==> src/rtl/wb_arbiter_if.sv <==
// Writeback arbiter bundle: two writeback requesters, the issue-side
// scoreboard update, and the register-file write port.
interface wb_arbiter_if #(
  parameter int XLEN    = 32,
  parameter int RADDR_W = 5
);
  logic               req0_valid;
  logic [RADDR_W-1:0] req0_rd;
  logic [XLEN-1:0]    req0_data;
  logic               req0_ready;
  logic               req1_valid;
  logic [RADDR_W-1:0] req1_rd;
  logic [XLEN-1:0]    req1_data;
  logic               req1_ready;
  logic               issue_valid;
  logic [RADDR_W-1:0] issue_rd;
  logic               wCtrl;
  logic [RADDR_W-1:0] wSel;
  logic [XLEN-1:0]    wData;
  logic [31:0]        busy;

  modport master (
    output req0_valid, req0_rd, req0_data,
    input  req0_ready,
    output req1_valid, req1_rd, req1_data,
    input  req1_ready,
    output issue_valid, issue_rd,
    input  wCtrl, wSel, wData, busy
  );

  modport slave (
    input  req0_valid, req0_rd, req0_data,
    output req0_ready,
    input  req1_valid, req1_rd, req1_data,
    output req1_ready,
    input  issue_valid, issue_rd,
    output wCtrl, wSel, wData, busy
  );
endinterface

==> src/rtl/wb_arbiter.sv <==
// Round-robin writeback arbiter onto a single register-file write port,
// with a pending-write scoreboard.
module wb_arbiter #(
  parameter int XLEN    = 32,
  parameter int RADDR_W = 5
) (
  input logic         clk,
  input logic         rst,
  wb_arbiter_if.slave bus
);
  typedef enum logic {
    PRI0 = 1'b0,
    PRI1 = 1'b1
  } state_e;

  state_e             state_q, state_d;
  logic               wctrl_q, wctrl_d;
  logic [RADDR_W-1:0] wsel_q, wsel_d;
  logic [XLEN-1:0]    wdata_q, wdata_d;
  logic [31:0]        busy_q, busy_d;
  logic               gnt0, gnt1;

  // A lone requester wins in either state; contention follows the state.
  assign gnt0 = ~rst & bus.req0_valid
              & (~bus.req1_valid | (state_q == PRI0));
  assign gnt1 = ~rst & bus.req1_valid & ~gnt0;

  assign bus.req0_ready = gnt0;
  assign bus.req1_ready = gnt1;

  assign bus.wCtrl = wctrl_q;
  assign bus.wSel  = wsel_q;
  assign bus.wData = wdata_q;
  assign bus.busy  = busy_q;

  always_comb begin
    state_d = state_q;
    wctrl_d = 1'b0;
    wsel_d  = wsel_q;
    wdata_d = wdata_q;
    unique case (1'b1)
      gnt0: begin
        state_d = PRI1;
        wctrl_d = |bus.req0_rd;
        wsel_d  = bus.req0_rd;
        wdata_d = bus.req0_data;
      end
      gnt1: begin
        state_d = PRI0;
        wctrl_d = |bus.req1_rd;
        wsel_d  = bus.req1_rd;
        wdata_d = bus.req1_data;
      end
      default: ;
    endcase
  end

  // Set is applied after clear so a new in-flight write supersedes.
  always_comb begin
    busy_d = busy_q;
    if (wctrl_q)
      busy_d[wsel_q] = 1'b0;
    if (bus.issue_valid && (|bus.issue_rd))
      busy_d[bus.issue_rd] = 1'b1;
    busy_d[0] = 1'b0;
  end

  always_ff @(posedge clk) begin
    if (rst) begin
      state_q <= PRI0;
      wctrl_q <= 1'b0;
      wsel_q  <= '0;
      wdata_q <= '0;
      busy_q  <= '0;
    end else begin
      state_q <= state_d;
      wctrl_q <= wctrl_d;
      wsel_q  <= wsel_d;
      wdata_q <= wdata_d;
      busy_q  <= busy_d;
    end
  end
endmodule

==> src/flat_wrapper.sv <==
// flat-port wrapper written by rule: the top's interface ports become plain ports
module wb_arbiter_flat 
#(
  parameter int XLEN    = 32,
  parameter int RADDR_W = 5
)
  (clk, rst, bus_req0_valid, bus_req0_rd, bus_req0_data, bus_req0_ready, bus_req1_valid, bus_req1_rd, bus_req1_data, bus_req1_ready, bus_issue_valid, bus_issue_rd, bus_wCtrl, bus_wSel, bus_wData, bus_busy);
  wb_arbiter_if #(.XLEN(XLEN), .RADDR_W(RADDR_W)) bus_i ();
  input logic clk;
  input logic rst;
  input wire logic [$bits(bus_i.req0_valid)-1:0] bus_req0_valid;
  input wire logic [$bits(bus_i.req0_rd)-1:0] bus_req0_rd;
  input wire logic [$bits(bus_i.req0_data)-1:0] bus_req0_data;
  output wire logic [$bits(bus_i.req0_ready)-1:0] bus_req0_ready;
  input wire logic [$bits(bus_i.req1_valid)-1:0] bus_req1_valid;
  input wire logic [$bits(bus_i.req1_rd)-1:0] bus_req1_rd;
  input wire logic [$bits(bus_i.req1_data)-1:0] bus_req1_data;
  output wire logic [$bits(bus_i.req1_ready)-1:0] bus_req1_ready;
  input wire logic [$bits(bus_i.issue_valid)-1:0] bus_issue_valid;
  input wire logic [$bits(bus_i.issue_rd)-1:0] bus_issue_rd;
  output wire logic [$bits(bus_i.wCtrl)-1:0] bus_wCtrl;
  output wire logic [$bits(bus_i.wSel)-1:0] bus_wSel;
  output wire logic [$bits(bus_i.wData)-1:0] bus_wData;
  output wire logic [$bits(bus_i.busy)-1:0] bus_busy;
  assign bus_i.req0_valid = bus_req0_valid;
  assign bus_i.req0_rd = bus_req0_rd;
  assign bus_i.req0_data = bus_req0_data;
  assign bus_req0_ready = bus_i.req0_ready;
  assign bus_i.req1_valid = bus_req1_valid;
  assign bus_i.req1_rd = bus_req1_rd;
  assign bus_i.req1_data = bus_req1_data;
  assign bus_req1_ready = bus_i.req1_ready;
  assign bus_i.issue_valid = bus_issue_valid;
  assign bus_i.issue_rd = bus_issue_rd;
  assign bus_wCtrl = bus_i.wCtrl;
  assign bus_wSel = bus_i.wSel;
  assign bus_wData = bus_i.wData;
  assign bus_busy = bus_i.busy;
  wb_arbiter #(.XLEN(XLEN), .RADDR_W(RADDR_W)) u_core (.clk(clk), .rst(rst), .bus(bus_i));
endmodule
==> config.mk <==
export PLATFORM = ihp-sg13g2
export DESIGN_NAME = wb_arbiter_flat
export DESIGN_NICKNAME = d
export VERILOG_FILES = /design/src/rtl/wb_arbiter_if.sv /design/src/rtl/wb_arbiter.sv /design/src/flat_wrapper.sv
export SDC_FILE = /design/constraint.sdc
export NUM_CORES = 1
export LEC_CHECK = 0
export BUFFER_PORTS_ARGS = -buffer_cell sg13g2_buf_2
export CORE_UTILIZATION = 57
export DETAILED_ROUTE_END_ITERATION = 8
export PLACE_DENSITY = 0.91
export SKIP_CTS_REPAIR_TIMING = 1
export SLEW_MARGIN = 20
export SYNTH_ARGS = -nofsm -noshare
export SYNTH_HDL_FRONTEND = slang
export SYNTH_SLANG_ARGS = --single-unit
==> constraint.sdc <==
create_clock -name clk -period 2.38 [get_ports clk]
set_input_delay 0.357 -clock clk [delete_from_list [all_inputs] [get_ports clk]]
set_output_delay 0.357 -clock clk [all_outputs]
set_load 0.005 [all_outputs]
==> After elaboration in Yosys (flattened, before gate mapping) <==
Cells that the tools add are included.
{ "classes": {"eq_ne": 0, "mul": 0, "bitwise": 12, "muxes": 10, "magnitude_cmp": 4, "addsub": 0, "shift": 0, "reduce_logical": 7, "div": 0} }
{ "op_table": {"columns": ["op", "n"], "rows": [
  ["$mux 32", 2],
  ["$pmux 32 s2", 1],
  ["$and 32x32->32", 1],
  ["$not 32->32", 1],
  ["$or 32x32->32", 1],
  ["$reduce_or 5->1", 3],
  ["$lt 5x6->1 const B", 2],
  ["$demux 1 s5", 2],
  ["$ge 5x1->1 const B", 2],
  ["$pmux 5 s2", 1],
  ["$and 1x1->1", 4],
  ["$not 1->1", 4],
  ["$pmux 1 s2", 2],
  ["$logic_and 1x1->1", 3],
  ["$mux 1", 2],
  ["$reduce_bool 2->1", 1],
  ["$or 1x1->1", 1]
]} }
{ "word_totals": {"romBits": 0, "in_bits": 84, "ramBits": 0, "wordCells": 39, "latch_bits": 0, "memories": 0, "register_bits": 71} }

==> Depth between registers and ports, before layout <==
Gate-level depths: netlist of the first run.
{ "depth": {"ltp_word": 9, "mapped_depth": 6, "depth_no_buf": 3} }

==> Least setup slack after synthesis of the first run <==
OpenSTA, ideal clock, no wires.
{ "synth_path": {"path_kind": "input to output", "start": "input bus_req1_valid", "end": "output bus_req1_ready", "path_slack_ns": 1.253, "cell_stages": 5, "t_arrival_ns": 0.770, "cell_sequence": "nor2b_2 > buf_8 > buf_16 > buf_16 > and2_1"} }
{ "synth_between": {"elab_chain_cells": 5, "word_cells_on_any_way": 6, "cone_classes": "bitwise (6)"} }
{ "synth_rtl": {"columns": ["element", "line", "rtl"], "rows": [
  ["start: declaration", "flat_wrapper.sv:15", "input wire logic [$bits(bus_i.req1_valid)-1:0] bus_req1_valid;"],
  ["$not 1->1", "wb_arbiter.sv:25", "& (~bus.req1_valid | (state_q == PRI0));"],
  ["$or 1x1->1", "wb_arbiter.sv:25", null],
  ["$and 1x1->1", "wb_arbiter.sv:25", null],
  ["$not 1->1", "wb_arbiter.sv:26", "assign gnt1 = ~rst & bus.req1_valid & ~gnt0;"],
  ["$and 1x1->1 (*)", "wb_arbiter.sv:26", null],
  ["end: declaration", "flat_wrapper.sv:18", "output wire logic [$bits(bus_i.req1_ready)-1:0] bus_req1_ready;"]
]} }
Mark *: on every way between the ends. The rest lies on a longest branch, timed or not.

==> Worst setup path in the final report of the first run <==
{ "layout_path": {"start": "input rst", "end": "output bus_req1_ready"} }
{ "layout_between": {"elab_chain_cells": 5, "word_cells_on_any_way": 6, "cone_classes": "bitwise (6)"} }
{ "layout_rtl": {"columns": ["element", "line", "rtl"], "rows": [
  ["start: declaration", "flat_wrapper.sv:10", "input logic rst;"],
  ["$not 1->1 (*)", "wb_arbiter.sv:24, wb_arbiter.sv:26", null],
  ["$and 1x1->1", "wb_arbiter.sv:24", "assign gnt0 = ~rst & bus.req0_valid"],
  ["$and 1x1->1", "wb_arbiter.sv:25", null],
  ["$not 1->1", "wb_arbiter.sv:26", null],
  ["$and 1x1->1 (*)", "wb_arbiter.sv:26", null]
]} }
Marked as above.

==> results.tsv, run 1 <==
stage	metric	value	unit
cells_and_area	count of fill cells added during filler insertion	652	
clock_tree	Clock Latency Late Sink	340	ps
yosys	mean post-synth cell area	17.2	um^2
sta	share of the clock period used by the worst path	66.4	%
yosys	cell taking the most area after synthesis	dfrbpq_1	
global_route	Tot GR Track Use	10.5	%
critical_path	kind of start point of the critical path	primary input	
cells_and_area	final core occ	73.3	%
clock_tree	CTS tree	built	
critical_path	reg2reg path depth	6	
die	Core Box Area	0.0134	mm^2
clock_tree	clock-pin slew on the worst setup and hold paths	30	ps
critical_path	launch point of the critical path	rst	
yosys	simple-gate portion of the synthesized area	32.3	%
yosys	netlist area before placement	0.00801	mm^2
detailed_routing	wire length per cell	25.2	um
cells_and_area	combined area of the multi-input logic cells	0.00358	mm^2
die	Die Y-Extent	154	um
clock_tree	CTS Root Buffer Type	buf_4	
detailed_routing	vias per inst	5.88	
yosys	number of warnings reported in the yosys synthesis log	1	
sta	max-fanout violation count	1	
cells_and_area	combined flip-flop and latch cell area	0.00343	mm^2
detailed_routing	total via count after detailed routing	4228	
critical_path	type of the worst setup path	primary input to output pin	
sta	time the final worst path needs with I/O delays and setup	1580	ps
cells_and_area	Layout Area Growth over Synthesis	22.6	%
global_route	residual overflow from global routing	0	
yosys	proportion of netlist area held by the largest area contributor	42.8	%
yosys	Post-Synthesis Cells	465	
detailed_routing	Metal4 WL post-DR	1.15	mm
run_status	status	finished, violations left	
yosys	post-synthesis compound-gate area fraction	12.5	%
sta	Final Hold Vio Count	0	
critical_path	FF-to-FF Start	u_core.state_q$_SDFFE_PP0P_	
detailed_routing	drt initial violations	454	
sta	Worst Max-Slew Pin Slew	425	ps
sta	final setup violating endpoints	0	
global_route	first-pass GRT wire length	28.3	mm
die	effective utilization at floorplan	59.8	%
critical_path	Data required, critical path	2020	ps
worst_hold_path	worst hold path class	primary input to register	
clock_tree	Max H-tree Level	4	
placed_design	number of buffer cells added on primary ports	154	
clock_tree	Inserted Clock Buffers	17	
global_route	largest net degree at the start of global routing	17	
yosys	largest family of logic cells by synthesized area	simple AND/OR/NAND/NOR gates	
die	Ports	156	
detailed_routing	wire length on Metal3	7.70	mm
detailed_routing	1st-pass router iterations	5	
yosys	count of distinct cell types in the synthesized netlist	30	
power_and_ir_drop	post-layout power	2.85	mW
global_route	vias in the first global route	4221	
detailed_routing	DR DRC count	0	
yosys	most used standard cell by instance count after synthesis	dfrbpq_1	
detailed_routing	Metal2 Routed Length	9.26	mm
sta	setup repair after global routing missed its margin	no	
power_and_ir_drop	standby leakage power	278	nW
sta	final-layout setup total negative slack	0	ps
worst_hold_path	min-delay src	bus_issue_rd[3]	
critical_path	largest driver fanout on the critical path	7	
cells_and_area	Layout Nets	795	
run_status	violated checks	fanout limit	
die	number of tap cells inserted	0	
yosys	xor-xnor portion of the synthesized cell area	0	%
sta	Slew Limit Headroom	83.0	%
sta	worst clock skew	7.37	ps
detailed_routing	total wire length	18.2	mm
cells_and_area	Antenna diodes	0	
clock_tree	deepest clock path buffer count	2	
yosys	portion of netlist area occupied by mux cells	0	%
detailed_routing	post-route antenna net violation count	0	
placed_design	global placer's final weighted congestion	0.592	
yosys	share of the yosys chip area belonging to registers	42.8	%
die	floorplan die area	0.0236	mm^2
sta	maximum clock frequency	633	MHz
placed_design	half-perimeter wire length after detailed placement	14.8	mm
die	chip width	154	um
worst_hold_path	number of cells traversed by the worst hold path	3	
power_and_ir_drop	Peak VDD IR	0.00551	V
power_and_ir_drop	ratio of total power to cell area	290	mW/mm^2
run	Max Cap Violations	0	
yosys	register bit total from synthesis	70	
critical_path	critical path arrival	1220	ps
clock_tree	clock sinks	70	
yosys	most used flip-flop cell after synthesis	dfrbpq_1	
global_route	initial antenna violation count	0	
sta	Max Transition Viols Final	0	
critical_path	Crit. End Element	output pin	
cells_and_area	fraction of layout instances using a drive strength above 1	24.9	%
yosys	commonest cells in the netlist	dfrbpq_1 (70), nand2b_1 (60), o21ai_1 (46)	
yosys	main area contributors after synthesis	dfrbpq_1 (43%), a221oi_1 (6.9%), nand2b_1 (6.8%)	
die	standard-cell row count	30	
## path summary, 6_finish.rpt
kind	end	slack [ps]
max	bus_req1_ready	800
min	u_core.bus.busy[24]$_SDFF_PP0_	240
max reg2reg	u_core.bus.wData[3]$_SDFFE_PP0P_	1110
min reg2reg	u_core.bus.busy[4]$_SDFF_PP0_	310
## cell families (layout without fill, tap and decap cells)
| kind of cell | count (synthesis) | in the layout |
|---|---|---|
| and+or+nand+nor | 248 | 248 |
| AOI/OAI and AO/OA | 87 | 87 |
| DFF | 70 | 70 |
| buffers and inverters | 58 | 243 |
| other | 2 | 71 |
## routing by layer
layer   vias to the layer above  global-route usage [%]  part of all wire [%]
Metal1                     2149                       -                     -
Metal2                     1841                    27.3                    51
Metal3                      231                    15.8                    42
Metal4                        7                   0.426                   6.4
Metal5                        -                       0                  0.24
## worst max-delay path, cell delays in order
cell	delay, ps
buf_2	80
buf_1	130
nor2b_2	120
buf_1	170
buf_1	150
and2_1	120
buf_2	90
## state kept, by name, indices dropped and copies added (netlist names)
name              flops
u_core.bus.wCtrl      1
u_core.bus.wSel       5
u_core.bus.busy      31
u_core.bus.wData     32
u_core.state_q        1
## metrics by stage
| step | hold slack (ps) | instance area (um^2) | setup slack (ps) | cells |
|---|---|---|---|---|
| 6_report | 235 | 9810 | 801 | 719 |
| 5_1_grt | 221 | 9810 | 693 | 719 |
| 3_3_place_gp | 303 | 9370 | 822 | 692 |
| 3_5_place_dp | 302 | 9370 | 737 | 692 |
| 4_1_cts | 225 | 9810 | 801 | 719 |
| 2_1_floorplan | 292 | 8510 | 1250 | 534 |
## area by class of cell
cell class / count / share of cell area (%)
tie cells: 71 / 5.25
clock buffers: 17 / 3.99
clock inverters: 10 / 0.555
flip-flops and latches: 70 / 34.9
repair buffers: 211 / 18.5
inverters: 5 / 0.296
multi-input cells: 335 / 36.5
## report_power, final
group          switching (mW)  internal, mW  total [mW]
combinational           0.162         0.151       0.314
clock                   0.326         0.519       0.845
sequential             0.0259          1.67        1.69
total                   0.514          2.34        2.85
## layout by cell type, fill, tap and decap left out, drive strengths merged
| master | count |
|---|---|
| buf | 228 |
| dfrbpq | 70 |
| tiehi | 70 |
| nand2b | 60 |
| o21ai | 46 |
| and2 | 39 |
| or3 | 38 |
| a221oi | 38 |
| and3 | 37 |
| nor2b | 20 |
| inv | 15 |
| nor3 | 15 |
| nand4 | 11 |
| nand3 | 8 |
| nand2 | 7 |
| nand3b | 5 |
| nor4 | 5 |
| a21oi | 2 |
| nor2 | 2 |
| a21o | 1 |
| or2 | 1 |
| tielo | 1 |
Note: power is estimated with default switching activity, not from simulation.
==> inputs of run 2 (changes only) <==
--- a/config.mk
+++ b/config.mk
@@ -5,10 +5,11 @@
 export SDC_FILE = /design/constraint.sdc
 export NUM_CORES = 1
 export LEC_CHECK = 0
+export ABC_AREA = 1
 export BUFFER_PORTS_ARGS = -buffer_cell sg13g2_buf_2
-export CORE_UTILIZATION = 57
+export CORE_UTILIZATION = 48
 export DETAILED_ROUTE_END_ITERATION = 8
-export PLACE_DENSITY = 0.91
+export PLACE_DENSITY = 0.82
 export SKIP_CTS_REPAIR_TIMING = 1
 export SLEW_MARGIN = 20
 export SYNTH_ARGS = -nofsm -noshare
==> constraint.sdc (replaced) <==
create_clock -name clk -period 1.3 [get_ports clk]
set_input_delay 0.195 -clock clk [delete_from_list [all_inputs] [get_ports clk]]
set_output_delay 0.195 -clock clk [all_outputs]
set_load 0.005 [all_outputs]
==> run 2 against run 1 <==
  * The run still ends with fanout limit unresolved
  * Synthesized area down 0.61%
  * Die area increased by 14%
  * First-iteration DRC count is 26% lower
  * Routed wire length grew 1.7%
  * Via count increased by 4.8%
==> results.tsv, run 2 <==
stage	metric	value	unit	change
power_and_ir_drop	standby leakage power	415	nW	was 278 nW
cells_and_area	combined flip-flop and latch cell area	0.00343	mm^2	unchanged
detailed_routing	Metal2 Routed Length	9.55	mm	was 9.26 mm
yosys	count of distinct cell types in the synthesized netlist	23		was 30
critical_path	reg2reg path depth	8		was 6
critical_path	Data required, critical path	1110	ps	was 2020 ps
clock_tree	CTS Root Buffer Type	buf_4		unchanged
cells_and_area	Antenna diodes	0		unchanged
die	standard-cell row count	33		was 30
yosys	netlist area before placement	0.00796	mm^2	was 0.00801 mm^2
die	floorplan die area	0.0268	mm^2	was 0.0236 mm^2
cells_and_area	number of flip-flops in the largest register	32		unchanged
sta	final setup violating endpoints	0		unchanged
global_route	initial antenna violation count	0		unchanged
sta	maximum clock frequency	833	MHz	
run_status	status	finished, violations left		unchanged
sta	max-fanout violation count	1		unchanged
detailed_routing	vias per inst	5.09		was 5.88
detailed_routing	Metal4 WL post-DR	534	um	was 1.15 mm
sta	Max Transition Viols Final	0		unchanged
global_route	Tot GR Track Use	9.58	%	was 10.5%
detailed_routing	total wire length	18.5	mm	was 18.2 mm
sta	Slew Limit Headroom	86.7	%	was 83.0%
yosys	number of warnings reported in the yosys synthesis log	1		unchanged
placed_design	half-perimeter wire length after detailed placement	15.3	mm	was 14.8 mm
critical_path	largest driver fanout on the critical path	8		was 7
sta	worst clock skew	3.37	ps	was 7.37 ps
clock_tree	clock sinks	70		unchanged
yosys	main area contributors after synthesis	dfrbpq_1 (43%), nand2_1 (12%), nor2_1 (9.9%)		was dfrbpq_1 (43%), a221oi_1 (6.9%), nand2b_1 (6.8%)
cells_and_area	Final Instance Area	0.0101	mm^2	was 0.00981 mm^2
worst_hold_path	number of cells traversed by the worst hold path	2		was 3
yosys	mean post-synth cell area	13.1	um^2	was 17.2 um^2
clock_tree	deepest clock path buffer count	2		unchanged
cells_and_area	commonest cells after routing, fill and taps aside	buf_2 (162), nand2_1 (136), nor2_1 (109)		was buf_2 (154), dfrbpq_1 (70), tiehi (70)
critical_path	type of the worst setup path	register to output pin		was primary input to output pin
power_and_ir_drop	Peak VDD IR	0.0171	V	was 0.00551 V
clock_tree	Clock Latency Late Sink	330	ps	was 340 ps
global_route	residual overflow from global routing	0		unchanged
cells_and_area	Layout Area Growth over Synthesis	27.5	%	was 22.6%
cells_and_area	combined area of the multi-input logic cells	0.00355	mm^2	was 0.00358 mm^2
detailed_routing	DR DRC count	0		unchanged
die	Core Box Area	0.0160	mm^2	was 0.0134 mm^2
die	Die Y-Extent	164	um	was 154 um
cells_and_area	leading cell type in the layout, fill and taps excluded	buf_2		unchanged
yosys	portion of netlist area occupied by mux cells	0	%	unchanged
detailed_routing	wire length per cell	21.2	um	was 25.2 um
placed_design	dpl cell area	0.00967	mm^2	was 0.00937 mm^2
die	number of tap cells inserted	0		unchanged
sta	final-layout setup total negative slack	0	ps	unchanged
yosys	post-synthesis compound-gate area fraction	3.99	%	was 12.5%
placed_design	Worst Setup Slack post-DPL	88.2	ps	was 737 ps
yosys	largest family of logic cells by synthesized area	simple AND/OR/NAND/NOR gates		unchanged
yosys	cell taking the most area after synthesis	dfrbpq_1		unchanged
global_route	largest net degree at the start of global routing	17		unchanged
detailed_routing	post-route antenna net violation count	0		unchanged
clock_tree	Inserted Clock Buffers	17		unchanged
sta	Final Hold Vio Count	0		unchanged
placed_design	global placer's final weighted congestion	0.573		was 0.592
clock_tree	Max H-tree Level	4		unchanged
cells_and_area	Layout Nets	946		was 795
die	effective utilization at floorplan	49.8	%	was 59.8%
critical_path	worst reg2reg setup slack	150	ps	was 1110 ps
worst_hold_path	worst hold path class	primary input to register		unchanged
placed_design	number of buffer cells added on primary ports	154		unchanged
critical_path	critical path arrival	1010	ps	was 1220 ps
detailed_routing	drt initial violations	335		was 454
yosys	share of the yosys chip area belonging to registers	43.1	%	was 42.8%
cells_and_area	final core occ	63.5	%	was 73.3%
run_status	violated checks	fanout limit		unchanged
sta	Worst Max-Slew Pin Slew	333	ps	was 425 ps
yosys	simple-gate portion of the synthesized area	40.6	%	was 32.3%
clock_tree	CTS tree	built		unchanged
sta	Worst Setup Slack, final	99.7	ps	was 801 ps
detailed_routing	1st-pass router iterations	4		was 5
detailed_routing	total via count after detailed routing	4429		was 4228
cells_and_area	count of fill cells added during filler insertion	893		was 652
critical_path	Crit. End Element	output pin		unchanged
die	chip width	164	um	was 154 um
yosys	most used flip-flop cell after synthesis	dfrbpq_1		unchanged
die	Ports	156		unchanged
clock_tree	clock-pin slew on the worst setup and hold paths	30	ps	about the same
yosys	proportion of netlist area held by the largest area contributor	43.1	%	was 42.8%
detailed_routing	wire length on Metal3	8.36	mm	was 7.70 mm
yosys	xor-xnor portion of the synthesized cell area	0	%	unchanged
global_route	first-pass GRT wire length	29.1	mm	was 28.3 mm
yosys	register bit total from synthesis	70		unchanged
cells_and_area	fraction of layout instances using a drive strength above 1	26.9	%	was 24.9%
yosys	commonest cells in the netlist	nand2_1 (136), nor2_1 (109), nand3_1 (84)		was dfrbpq_1 (70), nand2b_1 (60), o21ai_1 (46)
run	Max Cap Violations	0		unchanged
sta	setup repair after global routing missed its margin	no		unchanged
yosys	most used standard cell by instance count after synthesis	nand2_1		was dfrbpq_1
global_route	vias in the first global route	4585		was 4221
sta	time the final worst path needs with I/O delays and setup	1200	ps	
yosys	Post-Synthesis Cells	606		was 465
power_and_ir_drop	ratio of total power to cell area	526	mW/mm^2	was 290 mW/mm^2
critical_path	kind of start point of the critical path	register		was primary input
sta	share of the clock period used by the worst path	92.3	%	
==> run 2: final timing paths <==
check / from / end
max: u_core.state_q$_SDFFE_PP0P_ / bus_req1_ready
min: rst / u_core.bus.busy[13]$_SDFF_PP0_
max reg2reg: u_core.state_q$_SDFFE_PP0P_ / u_core.bus.wData[22]$_SDFFE_PP0P_
min reg2reg: u_core.bus.busy[29]$_SDFF_PP0_ / u_core.bus.busy[29]$_SDFF_PP0_
==> run 2: cell type report <==
cell class              count  share of cell area, %
clock buffers              17                   3.86
clock inverters            10                  0.537
inverters                  68                   3.74
multi-input cells         429                   34.9
flip-flops and latches     70                   33.8
tie cells                  71                   5.08
repair buffers            205                   18.0
==> run 2: critical path: stages (launching register included) <==
cell and delay (ps):
dfrbpq_1 190, inv_1 60, nand2_1 80, nand2_2 120, buf_8 120, inv_2 40
buf_2 80
==> run 2: cells by family (layout without fill, tap and decap cells) <==
logic type / after synthesis / after routing
compound gates: 35 / 35
simple gates: 394 / 394
other cells: 2 / 71
flops: 70 / 70
buf+inv: 105 / 300
==> run 2: where the power goes <==
group | switching (mW) | internal (mW)
clock network | 0.620 | 0.949
logic | 0.383 | 0.280
registers | 0.0532 | 3.05
==> run 2: layer usage <==
metal | up-vias | track usage [%] | share of wire (%)
Metal5 | - | 0 | 0.14
Metal4 | 2 | 0.0856 | 2.9
Metal3 | 105 | 15.5 | 45
Metal2 | 1941 | 23.6 | 52
Metal1 | 2381 | - | -
==> run 2: per-stage QoR <==
stage / total power [mW] / hold WS (ps) / cells
finish: 5.34 / 63.7 / 870
floorplan: 3.54 / 278 / 675
global route: 5.57 / 46.6 / 870
CTS: 5.36 / 53.3 / 866
detailed placement: 3.79 / 299 / 839
global placement: 3.77 / 290 / 839
==> inputs of run 3 (changes only) <==
--- a/config.mk
+++ b/config.mk
@@ -10,6 +10,7 @@
 export CORE_UTILIZATION = 48
 export DETAILED_ROUTE_END_ITERATION = 8
 export PLACE_DENSITY = 0.82
+export RECOVER_POWER = 100
 export SKIP_CTS_REPAIR_TIMING = 1
 export SLEW_MARGIN = 20
 export SYNTH_ARGS = -nofsm -noshare
==> run 3 against run 2 <==
  * The run still ends with fanout limit unresolved
  * Utilization down 1.3 points
  * Worst setup slack got worse by 7.5 ps
  * Register-to-register slack got worse by 30 ps
  * Global-route usage unchanged
  * Clock skew rose by 4.5 ps
  * Highest routed layer unchanged
  * Critical path type unchanged
==> results.tsv, run 3 (synthesis gave the netlist of run 2 again) <==
stage	metric	value	unit	change
global_route	first-pass GRT wire length	29.1	mm	unchanged
worst_hold_path	worst hold path class	primary input to register		unchanged
detailed_routing	total via count after detailed routing	4433		was 4429
detailed_routing	wire length per cell	21.2	um	about the same
detailed_routing	total wire length	18.4	mm	was 18.5 mm
cells_and_area	leading cell type in the layout, fill and taps excluded	nand2_1		was buf_2
run_status	status	finished, violations left		unchanged
global_route	initial antenna violation count	0		unchanged
detailed_routing	Metal2 Routed Length	9.45	mm	was 9.55 mm
die	effective utilization at floorplan	49.8	%	unchanged
die	Die Y-Extent	164	um	unchanged
sta	max-fanout violation count	1		unchanged
sta	share of the clock period used by the worst path	92.9	%	was 92.3%
sta	maximum clock frequency	828	MHz	was 833 MHz
worst_hold_path	min-delay src	rst		unchanged
global_route	Tot GR Track Use	9.58	%	unchanged
cells_and_area	commonest cells after routing, fill and taps aside	nand2_1 (140), nor2_1 (119), buf_1 (111)		was buf_2 (162), nand2_1 (136), nor2_1 (109)
critical_path	reg2reg path depth	10		was 8
worst_hold_path	Hold EP	u_core.bus.busy[13]$_SDFF_PP0_		unchanged
sta	time the final worst path needs with I/O delays and setup	1210	ps	was 1200 ps
sta	Final Hold Vio Count	0		unchanged
sta	Slew Limit Headroom	82.6	%	was 86.7%
detailed_routing	wire length on Metal3	8.39	mm	was 8.36 mm
placed_design	half-perimeter wire length after detailed placement	15.3	mm	unchanged
global_route	residual overflow from global routing	0		unchanged
die	floorplan die area	0.0268	mm^2	unchanged
critical_path	FF-to-FF Start	u_core.state_q$_SDFFE_PP0P_		unchanged
sta	final-layout setup total negative slack	0	ps	unchanged
sta	worst clock skew	7.87	ps	was 3.37 ps
critical_path	worst reg2reg setup slack	120	ps	was 150 ps
detailed_routing	DR DRC count	0		unchanged
critical_path	critical path arrival	1010	ps	about the same
cells_and_area	fraction of layout instances using a drive strength above 1	16.9	%	was 26.9%
cells_and_area	number of flip-flops in the largest register	32		unchanged
cells_and_area	Layout Area Growth over Synthesis	24.9	%	was 27.5%
die	standard-cell row count	33		unchanged
critical_path	largest driver fanout on the critical path	8		unchanged
power_and_ir_drop	Peak VDD IR	0.0141	V	was 0.0171 V
detailed_routing	Metal4 WL post-DR	551	um	was 534 um
clock_tree	CTS Root Buffer Type	buf_4		unchanged
power_and_ir_drop	standby leakage power	415	nW	about the same
clock_tree	Inserted Clock Buffers	17		unchanged
critical_path	type of the worst setup path	register to output pin		unchanged
sta	smallest hold slack	62.2	ps	was 63.7 ps
detailed_routing	post-route antenna net violation count	0		unchanged
run_status	violated checks	fanout limit		unchanged
clock_tree	deepest clock path buffer count	2		unchanged
detailed_routing	1st-pass router iterations	4		unchanged
clock_tree	Max H-tree Level	4		unchanged
sta	Worst Max-Slew Pin Slew	436	ps	was 333 ps
critical_path	kind of start point of the critical path	register		unchanged
sta	setup repair after global routing missed its margin	no		unchanged
critical_path	Data required, critical path	1110	ps	about the same
clock_tree	CTS tree	built		unchanged
die	number of tap cells inserted	0		unchanged
global_route	vias in the first global route	4585		unchanged
die	Ports	156		unchanged
sta	Max Transition Viols Final	0		unchanged
cells_and_area	Layout Nets	946		unchanged
critical_path	worst reg2reg path endpoint	u_core.bus.wData[31]$_SDFFE_PP0P_		was u_core.bus.wData[22]$_SDFFE_PP0P_
placed_design	number of buffer cells added on primary ports	154		unchanged
global_route	largest net degree at the start of global routing	17		unchanged
cells_and_area	Antenna diodes	0		unchanged
detailed_routing	vias per inst	5.10		was 5.09
detailed_routing	drt initial violations	304		was 335
clock_tree	clock-pin slew on the worst setup and hold paths	30	ps	about the same
sta	final setup violating endpoints	0		unchanged
run	Max Cap Violations	0		unchanged
worst_hold_path	number of cells traversed by the worst hold path	2		unchanged
die	chip width	164	um	unchanged
clock_tree	Clock Latency Late Sink	340	ps	was 330 ps
power_and_ir_drop	ratio of total power to cell area	534	mW/mm^2	was 526 mW/mm^2
clock_tree	clock sinks	70		unchanged
placed_design	global placer's final weighted congestion	0.573		unchanged
die	Core Box Area	0.0160	mm^2	unchanged
critical_path	Crit. End Element	output pin		unchanged
==> run 3: cell count changes in the layout (fill, tap and decap cells not counted) <==
cell	change
buf_1	+72
buf_2	-70
nor2_1	+10
nor2_2	-10
nand2_1	+4
nand2_2	-4
buf_4	-1
buf_8	-1
inv_1	+1
inv_2	-1
==> run 3: worst max path at each step <==
| stage | startpoint | endpoint | slack (ps) | cells past startpoint |
|---|---|---|---|---|
| 6_report | u_core.state_q$_SDFFE_PP0P_ | bus_req1_ready | 90 | 6 |
| 5_1_grt | u_core.state_q$_SDFFE_PP0P_ | bus_req1_ready | 3 | 6 |
| 4_1_cts | u_core.state_q$_SDFFE_PP0P_ | bus_req1_ready | 50 | 6 |
| 3_5_place_dp | rst | u_core.bus.wData[8]$_SDFFE_PP0P_ | 90 | 7 |
| 3_3_place_gp | rst | u_core.bus.wData[24]$_SDFFE_PP0P_ | 160 | 8 |
| 2_1_floorplan | rst | u_core.bus.wData[22]$_SDFFE_PP0P_ | 410 | 9 |
==> run 3: layout make-up <==
type / count / area [um^2]
clock buffers: 17 / 392
clock inverters: 10 / 54.4
fillers: 929 / 6050
inverters: 68 / 377
multi-input cells: 429 / 3490
flip-flops and latches: 70 / 3430
tie cells: 71 / 515
repair buffers: 205 / 1680
==> run 3: report_power, final <==
part           switching, mW  total (mW)  internal (mW)
Clock                  0.621        1.57          0.950
Combinational          0.377       0.627          0.250
Sequential            0.0519        3.11           3.05
==> run 3: stage by stage <==
step,worst slack [ps],power (mW),area (um^2),std cells,util [%]
6_report,92.2,5.30,9940,870,62.2
5_1_grt,2.53,5.53,9940,870,62.2
4_1_cts,51.3,5.36,10100,866,63.3
3_5_place_dp,88.2,3.79,9670,839,60.5
3_3_place_gp,160,3.77,9670,839,60.5
2_1_floorplan,414,3.54,8460,675,-
==> run 3: critical path, stage by stage, from the launching register on <==
cell and delay, ps:
dfrbpq_1 190, inv_1 60, nand2_1 80, nand2_2 120, buf_8 120, inv_2 40
buf_2 80
==> run 3: metal layers <==
layer	GRT usage, %	vias up	share of wire [%]
Metal3	15.5	103	46
Metal2	23.6	1947	51
Metal5	0	-	0.14
Metal4	0.0856	2	3.0
Metal1	-	2381	-
